`src/rtl/mac_quantizer.sv`:
```
// Rounds and saturates a MAC accumulator word to a signed Q-format output.
// The result is buffered in a 2-entry FIFO, together with saturation statistics.
module mac_quantizer #(
    parameter int ACC_WIDTH  = 40,
    parameter int OUT_WIDTH  = 16,
    parameter int FRAC_SHIFT = 15
) (
    input  logic                 clk,
    input  logic                 rst,
    input  logic                 clr,
    input  logic [ACC_WIDTH-1:0] acc_in,
    input  logic                 in_valid,
    output logic                 in_ready,
    output logic [OUT_WIDTH-1:0] out_data,
    output logic                 out_sat,
    output logic                 out_valid,
    input  logic                 out_ready,
    output logic                 ovf_sticky,
    output logic [7:0]           sat_count
);

    // One guard bit means adding the rounding constant can never wrap.
    localparam int RW = ACC_WIDTH + 1;

    localparam logic signed [RW-1:0] ROUND_ONE =
        {{(RW-FRAC_SHIFT){1'b0}}, 1'b1, {(FRAC_SHIFT-1){1'b0}}};
    localparam logic signed [RW-1:0] SAT_MAX =
        {{(RW-OUT_WIDTH+1){1'b0}}, {(OUT_WIDTH-1){1'b1}}};
    localparam logic signed [RW-1:0] SAT_MIN =
        {{(RW-OUT_WIDTH+1){1'b1}}, {(OUT_WIDTH-1){1'b0}}};

    logic signed [RW-1:0]  rounded;
    logic signed [RW-1:0]  shifted;
    logic [OUT_WIDTH-1:0]  q_data;
    logic                  q_sat;

    logic                  wr_ptr;
    logic                  rd_ptr;
    logic [1:0]            count;
    logic                  push;
    logic                  pop;

    logic [OUT_WIDTH-1:0]  mem_data [2];
    logic                  mem_sat  [2];

    // NOTE: every always_comb output gets a default first so no path leaves it unassigned (no latch).
    always_comb begin
        rounded = $signed({acc_in[ACC_WIDTH-1], acc_in}) + ROUND_ONE;
        shifted = rounded >>> FRAC_SHIFT;
        q_data  = shifted[OUT_WIDTH-1:0];
        q_sat   = 1'b0;
        if (shifted > SAT_MAX) begin
            q_data = {1'b0, {(OUT_WIDTH-1){1'b1}}};
            q_sat  = 1'b1;
        end else if (shifted < SAT_MIN) begin
            q_data = {1'b1, {(OUT_WIDTH-1){1'b0}}};
            q_sat  = 1'b1;
        end
    end

    // in_ready depends only on registered count and clr, never on out_ready.
    assign in_ready  = (count != 2'd2) && !clr;
    assign out_valid = (count != 2'd0);
    assign push      = in_valid && in_ready;
    assign pop       = out_valid && out_ready;

    // Storage is never reset; outputs are gated to zero while empty so they stay X-free.
    assign out_data  = out_valid ? mem_data[rd_ptr] : '0;
    assign out_sat   = out_valid ? mem_sat[rd_ptr]  : 1'b0;

    // NOTE: sequential state uses non-blocking assignments so all registers update from pre-edge values.
    always_ff @(posedge clk or negedge rst) begin
        if (!rst) begin
            wr_ptr     <= 1'b0;
            rd_ptr     <= 1'b0;
            count      <= 2'd0;
            ovf_sticky <= 1'b0;
            sat_count  <= 8'd0;
        end else if (clr) begin
            wr_ptr     <= 1'b0;
            rd_ptr     <= 1'b0;
            count      <= 2'd0;
            ovf_sticky <= 1'b0;
            sat_count  <= 8'd0;
        end else begin
            if (push) wr_ptr <= ~wr_ptr;
            if (pop)  rd_ptr <= ~rd_ptr;
            case ({push, pop})
                2'b10:   count <= count + 2'd1;
                2'b01:   count <= count - 2'd1;
                default: count <= count;
            endcase
            if (push && q_sat) begin
                ovf_sticky <= 1'b1;
                if (sat_count != 8'hFF) sat_count <= sat_count + 8'd1;
            end
        end
    end

    // NOTE: FIFO storage has no reset; validity is tracked solely by count.
    always_ff @(posedge clk) begin
        if (push) begin
            mem_data[wr_ptr] <= q_data;
            mem_sat[wr_ptr]  <= q_sat;
        end
    end

endmodule

```
`config.mk`:
```
export PLATFORM = asap7
export DESIGN_NAME = mac_quantizer
export DESIGN_NICKNAME = d
export VERILOG_FILES = /design/src/rtl/mac_quantizer.sv
export SDC_FILE = /design/constraint.sdc
export NUM_CORES = 1
export LEC_CHECK = 0
export ABC_CLOCK_PERIOD_IN_PS = 400
export BUFFER_PORTS_ARGS = -buffer_cell BUFx2_ASAP7_75t_R
export CAP_MARGIN = 20
export CORE_ASPECT_RATIO = 1.1
export CORE_MARGIN = 3
export CORE_UTILIZATION = 56
export CORNER = BC
export CTS_BUF_LIST = BUFx16f_ASAP7_75t_R
export CTS_CLUSTER_DIAMETER = 20
export DETAILED_ROUTE_END_ITERATION = 16
export PLACE_DENSITY_LB_ADDON = 0.08
export SYNTH_ARGS = -nofsm -noshare
export SYNTH_HDL_FRONTEND = slang
export SYNTH_SLANG_ARGS = --single-unit
```
`constraint.sdc`:
```
# times in ps, capacitances in fF
create_clock -name clk -period 400 [get_ports clk]
set_input_delay 60 -clock clk [delete_from_list [all_inputs] [get_ports clk]]
set_output_delay 60 -clock clk [all_outputs]
set_load 10 [all_outputs]
```
# Word level (Yosys, flattened, before mapping)
# Memories as Yosys holds them, arrays and structs flattened.
# Index checks and enable logic that the tools add are counted.
# W data, S select, Z words.
[totals]
wordCells = 50
inputBits = 45
memories = 2
mem_bits_rw = 34
regBits = 13
[classes]
eq_ne = 4
n_reduce_logical = 12
add_sub_neg = 4
muxes = 19
magnitude_cmp = 2
n_bitwise = 2
[mem_list]
columns = ["name", "depth", "width", "read_ports", "rd_clocked_by_memory_dff", "wr", "line", "rtl"]
rows = [
  ["mem_data", 2, 16, 1, 0, 1, "43", "logic [OUT_WIDTH-1:0] mem_data [2];"],
  ["mem_sat", 2, 1, 1, 0, 1, "44", "logic mem_sat [2];"],
]
[op_table]
columns = ["cell", "count"]
rows = [
  ["$mux W16", 3],
  ["$add A40 B16 Y41 const B", 1],
  ["$gt A26 B16 Y1 const B", 1],
  ["$lt A26 B16 Y1 const B", 1],
  ["$mux W8", 3],
  ["$mux W1", 11],
  ["$reduce_bool A2 Y1", 5],
  ["$add A8 B1 Y8 const B", 1],
  ["$ne A8 B8 Y1 const B", 1],
  ["$logic_and A1 B1 Y1", 4],
  ["$pmux W2 S2", 1],
  ["$reduce_bool A3 Y1", 1],
  ["$add A2 B1 Y2 const B", 1],
  ["$eq A2 B1 Y1 const B", 1],
  ["$eq A2 B2 Y1 const B", 1],
  ["$mux W2", 1],
  ["$ne A2 B2 Y1 const B", 1],
  ["$not A1 Y1", 2],
  ["$reduce_and A2 Y1", 1],
  ["$sub A2 B1 Y2 const B", 1],
  ["$logic_not A1 Y1", 1],
]

# Logic depth before layout (Yosys ltp)
# Gate-level depths: netlist of run 1.
[depth]
word_depth = 7
mapped_depth = 11

# Worst setup path after synthesis of run 1
# Ideal clock, no wire load.
[synth_timing]
path_kind = "input-to-reg"
startpoint = "input acc_in[16]"
endpoint = "register sat_count[4]"
t_arrival_ps = 300.0
t_required_ps = 385.2
path_buffers = 1
setup_slack_ps = 85.2
stages = 10
path_cell_list = "AND5x2 AND3x1 AND3x1 XNOR2x2 OR4x1 OR4x1 AND4x2 BUFx6f NAND2x1 AND3x2"
[synth_between]
elab_chain_cells = 7
elab_cells_between_ends = 8
classes_between = "add/sub: 1; order compare: 2; mux: 2; reduce/logical: 3"
[synth_rtl]
columns = ["element", "line", "rtl"]
rows = [
  ["start: declaration", "11", "input logic [ACC_WIDTH-1:0] acc_in,"],
  ["$add A40 B16 Y41 *", "48", "rounded = $signed({acc_in[ACC_WIDTH-1], acc_in}) + ROUND_ONE;"],
  ["$lt A26 B16 Y1", "55", "end else if (shifted < SAT_MIN) begin"],
  ["$mux W1", "55", ""],
  ["$mux W1 *", "52", "if (shifted > SAT_MAX) begin"],
  ["$logic_and A1 B1 Y1 *", "93", "if (push && q_sat) begin"],
  ["$reduce_bool A2 Y1 (no line) *", "-", ""],
  ["$reduce_and A2 Y1 (no line) *", "-", ""],
  ["end signal: assignment", "95", "if (sat_count != 8'hFF) sat_count <= sat_count + 8'd1;"],
  ["end: declaration", "19", "output logic [7:0] sat_count"],
]
# Mark *: on every way between the ends. The rest lies on a longest branch, timed or not.
# A chain may end at the register's enable or synchronous reset.

# Worst setup path after layout of run 1
[layout_timing]
startpoint = "input acc_in[17]"
endpoint = "register sat_count[4]"
# The elaborated chain is that of the path after synthesis.

==> results.json, run 1 <==
{
  "max_freq_mhz": 3178,
  "intPower_mw": 0.3935,
  "grt_pass1_vias": 3030,
  "synthSimpleGateAreaFrac": 0.2620,
  "start_kind": "input port",
  "crit_buf_inv": 1,
  "slowest_stage": "AND5x2",
  "ios": 73,
  "postCtsHoldBufs": 0,
  "period_needed_ps": 314.7,
  "die_h_um": 15.25,
  "rows": 33,
  "place_hpwl_um": 737.4,
  "grt_pass1_wl_um": 1447,
  "start_util": 0.5842,
  "antenna_cells": 0,
  "routedWlPerCell_um": 1.980,
  "cts_tree": "done",
  "ys_warn_count": 1,
  "leakagePower_nw": 30.81,
  "hp-class": "in -> async",
  "area_growth_pct": 17.80,
  "port_buffers": 58,
  "wl_um": 911,
  "slowest_delay_ps": 41,
  "via_count": 3132,
  "finalInstanceArea_um2": 51.32,
  "fin_util": 0.6882,
  "synth_comb_area_leader": "simple AND/OR/NAND/NOR gates",
  "yosysUniqueCellTypes": 36,
  "nNetsFinal": 438,
  "synth-seq-cells": 47,
  "syn_inst": 328,
  "fin_skew_ps": 2.458,
  "seq_power_share": 0.397,
  "grt_overflow_total": 0,
  "avgSynthCellArea_um2": 0.1328,
  "clock-root-buffer": "BUFx16f",
  "synth-compound-area-share": 0.2333,
  "fin_crit_sh": 0.7866,
  "cts.sinks": 47,
  "clockBufferDepth": 2,
  "crit_chain": "BUFx2 -> AND5x2 -> AND5x2 -> AND3x2 -> XOR2x1 -> OR5x2 -> OR3x2 -> AND4x2 -> NAND2x1 -> AND3x2",
  "stdcell_count": 460,
  "crit_path_end_kind": "flop",
  "hold_viol": 0,
  "crit_fanout": 11,
  "switchingPower_mw": 0.1967,
  "grt_max_degree": 37,
  "coreArea_um2": 74.58,
  "syn-cell-area_um2": 43.57,
  "final_common_cell": "BUFx2",
  "ctsResizeCount": 0,
  "via_per_inst": 6.809,
  "rsz0062_at_grt": "false",
  "cap_viol_max_count": 0,
  "synthXorXnorAreaFrac": 0.09337,
  "cts_buffers": 5,
  "final_cell_mix": "58 x BUFx2, 36 x INVx1, 34 x DFFHQNx1",
  "cp_top_family": "simple AND/OR/NAND/NOR gates",
  "clk_latency_ps": 32,
  "p_per_area_nw_per_um2": 11500,
  "die-area_um2": 219.7,
  "gp_congestion": 0.5254,
  "ant_nets": 0,
  "dr.pass1.iters": 4,
  "outcome": "completed",
  "drtIter0Drc": 84,
  "clkTransAtPathRegs_ps": 10,
  "p_comb_frac": 0.268,
  "ys_seq_area_frac": 0.3407,
  "dp.cells": 452,
  "ys_async_sr_fraction": 0.2766,
  "synth_ff_type": "DFFHQNx1",
  "die_x_um": 14.41,
  "finalSetupTns_ps": 0,
  "finalSetupViolations": 0,
  "drc": 0,
  "whs_ps": 29.50,
  "slew_headroom": 0.6985,
  "cp.arrival_ps": 333,
  "synthAdderAreaFrac": 0,
  "track_usage": 0.04994,
  "report.final.slew_viol_count": 0,
  "drive_gt1_frac": 0.3782,
  "cp.required_ps": 418,
  "ctsHtreeMaxLevel": 2,
  "vdd_drop_max_mv": 4.172,
  "swShare": 0.3332,
  "worst-slew-pin-transition_ps": 96.47,
  "placedInstanceArea_um2": 49.22,
  "cts_setup_buffers": 0,
  "p_clk_frac": 0.334,
  "critical_path_class": "in -> reg"
}
## area by class of cell
class	count	area, µm²
clock buffers	5	1.604
clock inverters	3	0.4957
fillers	430	23.26
inverters	36	1.575
multi-input cells	227	25.65
flip-flops and latches	47	14.84
well taps	66	1.925
tie cells	13	0.5686
repair buffers	63	4.666
## worst register-to-register path, stage by stage, from the launching register on
cell and delay (ps):
DFFASRHQNx1 52, INVx1 17, AND2x2 19, OR3x1 28, OR2x2 51, AOI21x1 22, BUFx3 32, AOI22x1 16
## power groups by stage
stage / clock [mW] / sequential [mW] / combinational, mW
finish: 0.197 / 0.235 / 0.158
floorplan: 0 / 0.237 / 0.130
CTS: 0.198 / 0.235 / 0.160
global placement: 0 / 0.238 / 0.158
global route: 0.203 / 0.237 / 0.167
detailed placement: 0 / 0.239 / 0.160
## worst paths after layout
path	from	to	slack, ps	cells past startpoint
max reg2reg	count[1]	mem_data[1][13]	159	7
max	acc_in[17]	sat_count[4]	85	10
min	rst	sat_count[1]	30	1
min reg2reg	mem_data[1][9]	mem_data[1][9]	35	1
max in group asynchronous	rst	count[1]	359	1
min in group clk	mem_data[1][9]	mem_data[1][9]	35	1
## through the flow
stage / worst slack, ps / power (mW)
finish: 85.34 / 0.5902
global route: 78.41 / 0.6058
CTS: 88.70 / 0.5930
detailed placement: 55.46 / 0.3988
global placement: 56.96 / 0.3968
floorplan: 85.19 / 0.3670
## cell families (layout without fill, tap and decap cells)
family	after synthesis	in the layout
flops	47	47
simple gates	117	117
xor+xnor	25	25
compound gates	85	85
buf+inv	53	107
other cells	1	13
## cell usage after synthesis, types with 6 or more instances
master	instances	share of area
AOI22x1	30	0.10
AND4x1	8	0.019
OA211x2	20	0.054
AND2x2	11	0.022
OA21x2	8	0.019
NAND2x1	33	0.066
OR3x1	11	0.022
NOR2x1	9	0.018
DFFASRHQNx1	13	0.11
INVx1	36	0.036
AO21x1	18	0.036
DFFHQNx1	34	0.23
AOI21x1	6	0.016
BUFx2	14	0.023
AND3x1	19	0.038
XNOR2x2	16	0.059
## per-layer routing
layer | track usage | vias to the layer above | wire (µm)
M1 | - | 1268 | -
M2 | 0.09826 | 1661 | 321
M3 | 0.09340 | 162 | 407
M4 | 0.02680 | 39 | 102
M5 | 0.02695 | 2 | 79
M6 | 0 | 0 | 0
M7 | 0 | - | 0
## sequential cells by signal, indices dropped and copies added (netlist names)
signal and cells:
mem_data 32, mem_sat 2, count 2, sat_count 8, wr_ptr 1, rd_ptr 1
ovf_sticky 1
No activity file was read; power rests on OpenSTA's default activity.
==> run 2, diff against run 1 <==
--- a/config.mk
+++ b/config.mk
@@ -5,12 +5,12 @@
 export SDC_FILE = /design/constraint.sdc
 export NUM_CORES = 1
 export LEC_CHECK = 0
-export ABC_CLOCK_PERIOD_IN_PS = 400
+export ABC_CLOCK_PERIOD_IN_PS = 270
 export BUFFER_PORTS_ARGS = -buffer_cell BUFx2_ASAP7_75t_R
 export CAP_MARGIN = 20
 export CORE_ASPECT_RATIO = 1.1
 export CORE_MARGIN = 3
-export CORE_UTILIZATION = 56
+export CORE_UTILIZATION = 50
 export CORNER = BC
 export CTS_BUF_LIST = BUFx16f_ASAP7_75t_R
 export CTS_CLUSTER_DIAMETER = 20
==> constraint.sdc (replaced) <==
# times in ps, capacitances in fF
create_clock -name clk -period 270 [get_ports clk]
set_input_delay 40.5 -clock clk [delete_from_list [all_inputs] [get_ports clk]]
set_output_delay 40.5 -clock clk [all_outputs]
set_load 10 [all_outputs]
==> results.json, run 2 (same netlist as run 1, synthesis figures left out) <==
{
  "outcome": "completed",
  "vdd_drop_max_mv": 5.294,
  "final_cell_mix": "50 x BUFx2, 46 x BUFx3, 37 x INVx1",
  "nNetsFinal": 482,
  "port_buffers": 58,
  "hp-class": "in -> async",
  "p_per_area_nw_per_um2": 15720,
  "report.final.slew_viol_count": 0,
  "cts_buffers": 5,
  "clkTransAtPathRegs_ps": 10,
  "track_usage": 0.04902,
  "via_per_inst": 6.594,
  "crit_path_end_kind": "flop",
  "final_common_cell": "BUFx2",
  "coreArea_um2": 83.69,
  "cpMostUsedCell": "AND4x2",
  "nFillCells": 475,
  "start_kind": "input port",
  "via_count": 3350,
  "slew_headroom": 0.7102,
  "cp.required_ps": 288,
  "finalSetupViolations": 0,
  "p_comb_frac": 0.289,
  "max_freq_mhz": 3720,
  "crit_chain": "BUFx2 -> AND4x1 -> AND4x2 -> AND3x4 -> XNOR2x2 -> OR4x1 -> OR4x2 -> AND4x2 -> NAND2x1 -> AND3x2",
  "regMostFlops": "mem_data",
  "top_regs": "mem_data (32), sat_count (8)",
  "worst-slew-pin-transition_ps": 92.74,
  "rows": 35,
  "clockBufferDepth": 2,
  "placedInstanceArea_um2": 53.26,
  "swShare": 0.3246,
  "fin_skew_ps": 2.510,
  "die_h_um": 15.79,
  "fin_util": 0.6695,
  "switchingPower_mw": 0.2860,
  "largest_reg_flops": 32,
  "r2r-start": "sat_count[1]",
  "place_hpwl_um": 799.9,
  "area_growth_pct": 28.61,
  "intPower_mw": 0.5951,
  "finalInstanceArea_um2": 56.03,
  "whs_ps": 10.83,
  "place_ws_ps": -36.44,
  "antenna_cells": 0,
  "clk_latency_ps": 33,
  "cts.sinks": 47,
  "gp_congestion": 0.5180,
  "ios": 73,
  "r2r_end": "sat_count[1]",
  "fin_crit_sh": 0.9956,
  "die-area_um2": 235.2,
  "start_util": 0.5206,
  "crit_fanout": 6,
  "ant_nets": 0,
  "dr.pass1.iters": 3,
  "wl_um": 978,
  "grt_pass1_vias": 3230,
  "drtIter0Drc": 59,
  "cap_viol_max_count": 0,
  "clock-root-buffer": "BUFx16f",
  "die_x_um": 14.90,
  "hold_viol": 0,
  "critical_path_class": "in -> reg",
  "grt_pass1_wl_um": 1515,
  "setup_ws_ps": 1.191,
  "grt_overflow_total": 0,
  "stdcell_count": 508,
  "slowest_stage": "OR4x2",
  "slowest_delay_ps": 39,
  "dp.cells": 497,
  "grt_max_degree": 37,
  "cp.arrival_ps": 287,
  "drive_gt1_frac": 0.4475,
  "routedWlPerCell_um": 1.925,
  "cts_tree": "done",
  "ctsHtreeMaxLevel": 2,
  "rrSetupSlack_ps": 46,
  "worstRegToRegCells": 7,
  "p_clk_frac": 0.316,
  "leakagePower_nw": 35.67,
  "drc": 0,
  "period_needed_ps": 268.8,
  "seq_power_share": 0.395,
  "rsz0062_at_grt": "true"
}
-- run 2: power by group through the flow --
| stage | sequential [mW] | clock (mW) | combinational, mW |
|---|---|---|---|
| floorplan | 0.351 | 0 | 0.193 |
| global placement | 0.353 | 0 | 0.251 |
| detailed placement | 0.354 | 0 | 0.253 |
| CTS | 0.349 | 0.281 | 0.254 |
| global route | 0.351 | 0.288 | 0.267 |
| finish | 0.348 | 0.279 | 0.254 |
-- run 2: worst max path at each step --
stage	startpoint	slack, ps	cells past startpoint	to
global placement	acc_in[22]	-34	10	sat_count[4]
floorplan	acc_in[14]	-19	10	sat_count[4]
global route	acc_in[21]	-2	10	sat_count[1]
detailed placement	acc_in[22]	-36	10	sat_count[1]
finish	acc_in[20]	1	10	sat_count[1]
CTS	acc_in[22]	-0.5	10	mem_data[0][3]
-- run 2: layout make-up --
cell class	instances	area (µm²)	area share
tie	13	0.5686	0.01015
multi-input combinational	228	26.13	0.4663
tap	70	2.041	0.03643
clock inverter	3	0.2041	0.003643
clock buffer	5	1.604	0.02862
inverter	36	1.575	0.02810
sequential	47	14.84	0.2649
timing repair buffer	106	9.069	0.1619
-- run 2: critical path: cells and delay by family --
family        cells  cell delay, ps
simple gates      8             207
xor+xnor          1              25
buf+inv           1              12
-- run 2: layer usage --
layer	routed length, µm	vias up	GRT usage
M5	61	2	0.02205
M3	455	169	0.09412
M1	-	1359	-
M4	111	32	0.02773
M7	0	-	0
M2	349	1786	0.09626
M6	0	2	0
-- run 2: through the flow --
stage,total power [mW],TNS (ps)
5_1_grt,0.9057,-2.637
4_1_cts,0.8839,-1.054
3_5_place_dp,0.6075,-1155
2_1_floorplan,0.5438,-430.5
6_report,0.8811,0
3_3_place_gp,0.6041,-1132
-- run 2: timing repair --
item                       4_1_cts  5_1_grt
gates cloned                     1        0
pin swaps                        2       15
hold buffers                     0        0
resized for setup                0       25
setup buffers                    2        0
setup endpoints to repair        4       37
==> run 3, diff against run 2 <==
--- a/config.mk
+++ b/config.mk
@@ -10,12 +10,12 @@
 export CAP_MARGIN = 20
 export CORE_ASPECT_RATIO = 1.1
 export CORE_MARGIN = 3
-export CORE_UTILIZATION = 50
+export CORE_UTILIZATION = 40
 export CORNER = BC
 export CTS_BUF_LIST = BUFx16f_ASAP7_75t_R
 export CTS_CLUSTER_DIAMETER = 20
 export DETAILED_ROUTE_END_ITERATION = 16
-export PLACE_DENSITY_LB_ADDON = 0.08
+export PLACE_DENSITY = 0.65
 export SYNTH_ARGS = -nofsm -noshare
 export SYNTH_HDL_FRONTEND = slang
 export SYNTH_SLANG_ARGS = --single-unit
==> results.json, run 3 (same netlist as run 1, synthesis figures left out) <==
{
  "hold_viol": 0,
  "finalSetupTns_ps": 0,
  "track_usage": 0.04491,
  "via_per_inst": 6.429,
  "critical_path_class": "in -> reg",
  "worst-slew-pin-transition_ps": 93.39,
  "drc": 0,
  "worstRegToRegCells": 7,
  "die_h_um": 16.95,
  "wl_um": 992,
  "setup_ws_ps": 2.113,
  "port_buffers": 58,
  "die-area_um2": 270.3,
  "start_kind": "input port",
  "clock-root-buffer": "BUFx16f",
  "coreArea_um2": 104.1,
  "slew_headroom": 0.7082,
  "crit_path_end_kind": "flop",
  "vdd_drop_max_mv": 6.458,
  "drtIter0Drc": 66,
  "regMostFlops": "mem_data",
  "placedInstanceArea_um2": 53.32,
  "routedWlPerCell_um": 1.926,
  "finalSetupViolations": 0,
  "clockBufferDepth": 2,
  "startpoint": "acc_in[25]",
  "hp-class": "in -> async",
  "ant_nets": 0,
  "ios": 73,
  "cts.sinks": 47,
  "cap_viol_max_count": 0,
  "max_freq_mhz": 3733,
  "final_common_cell": "BUFx2",
  "grt_max_degree": 31,
  "fin_util": 0.5450,
  "nNetsFinal": 481,
  "place_ws_ps": -37.24,
  "area_growth_pct": 30.19,
  "cp.arrival_ps": 286,
  "place_hpwl_um": 800.7,
  "dr.pass1.iters": 3,
  "final_cell_mix": "49 x BUFx2, 48 x BUFx3, 36 x INVx1",
  "whs_ps": 9.994,
  "crit_chain": "BUFx2 -> AND4x1 -> AND4x2 -> AND3x4 -> XNOR2x2 -> OR4x1 -> OR4x2 -> AND4x2 -> NAND2x1 -> AND3x2",
  "p_per_area_nw_per_um2": 16240,
  "rrSetupSlack_ps": 44,
  "via_count": 3311,
  "clkTransAtPathRegs_ps": 11,
  "slowest_stage": "OR4x2",
  "clk_latency_ps": 33,
  "grt_pass1_vias": 3245,
  "r2r-start": "sat_count[0]",
  "postCtsHoldBufs": 0,
  "report.final.slew_viol_count": 0,
  "die_x_um": 15.95,
  "gp_congestion": 0.5164,
  "r2r_end": "sat_count[1]",
  "slowest_delay_ps": 38,
  "grt_overflow_total": 0,
  "crit_fanout": 6,
  "rsz0062_at_grt": "true",
  "cp.required_ps": 288,
  "cts_buffers": 5,
  "antenna_cells": 0,
  "cts_tree": "done",
  "fin_crit_sh": 0.9922,
  "drive_gt1_frac": 0.4462,
  "rows": 39,
  "leakagePower_nw": 36.10,
  "ctsHtreeMaxLevel": 2,
  "start_util": 0.4187,
  "period_needed_ps": 267.9,
  "outcome": "completed",
  "grt_pass1_wl_um": 1562,
  "finalInstanceArea_um2": 56.72,
  "fin_skew_ps": 2.423,
  "cpMostUsedCell": "AND4x2",
  "largest_reg_flops": 32,
  "top_regs": "mem_data (32), sat_count (8)"
}
run 3: cell count changes in the layout (fill, tap and decap cells not counted):
| cell | before | now |
|---|---|---|
| BUFx3 | 46 | 48 |
| BUFx16f | 5 | 6 |
| AND4x2 | 4 | 3 |
| INVx4 | 1 | 0 |
| BUFx2 | 50 | 49 |
| CKINVDCx5p33 | 0 | 1 |
| BUFx4f | 2 | 1 |
| INVx1 | 37 | 36 |
| BUFx6f | 8 | 6 |
| BUFx12f | 0 | 1 |
| AND4x1 | 8 | 9 |
run 3: power by group:
| group | switching (mW) | internal (mW) | total, mW |
|---|---|---|---|
| Sequential | 0.0376 | 0.311 | 0.348 |
| Combinational | 0.143 | 0.111 | 0.254 |
| Clock | 0.112 | 0.207 | 0.319 |
| Total | 0.292 | 0.629 | 0.921 |
run 3: how the worst max path moves through the flow:
stage / endpoint / slack, ps
CTS: sat_count[1] / 1
finish: sat_count[1] / 2
global route: sat_count[1] / -1
global placement: sat_count[1] / -36
floorplan: sat_count[4] / -19
detailed placement: sat_count[1] / -37
run 3: cell type report:
class / instances / area (µm²)
flip-flops and latches: 47 / 14.84
multi-input cells: 228 / 26.11
repair buffers: 105 / 9.025
tie cells: 13 / 0.5686
inverters: 36 / 1.575
clock inverters: 2 / 0.3937
clock buffers: 6 / 1.925
fillers: 588 / 47.34
well taps: 78 / 2.274
run 3: through the flow:
step / power [mW] / instances
floorplan: 0.5438 / 340
global placement: 0.6047 / 503
detailed placement: 0.6078 / 503
CTS: 0.9242 / 514
global route: 0.9492 / 515
finish: 0.9212 / 515
run 3: layer usage:
metal,GRT usage,wire (µm),part of all wire
M2,0.08942,370,0.37
M3,0.08352,444,0.45
M4,0.02808,117,0.12
M5,0.01979,60,0.060
M6,0,0,0
M7,0,0,0
run 3: timing repair:
item	4_1_cts	5_1_grt
gates resized for setup	3	19
cloned	1	0
endpoints found under the hold margin	0	0
setup buffers	2	1
pin swaps	3	14
endpoints found under the setup margin	6	15
run 3: critical path: cells and delay by family:
family	cells	cell delay (ps)
XOR/XNOR	1	24
buffers and inverters	1	13
AND/OR/NAND/NOR	8	204
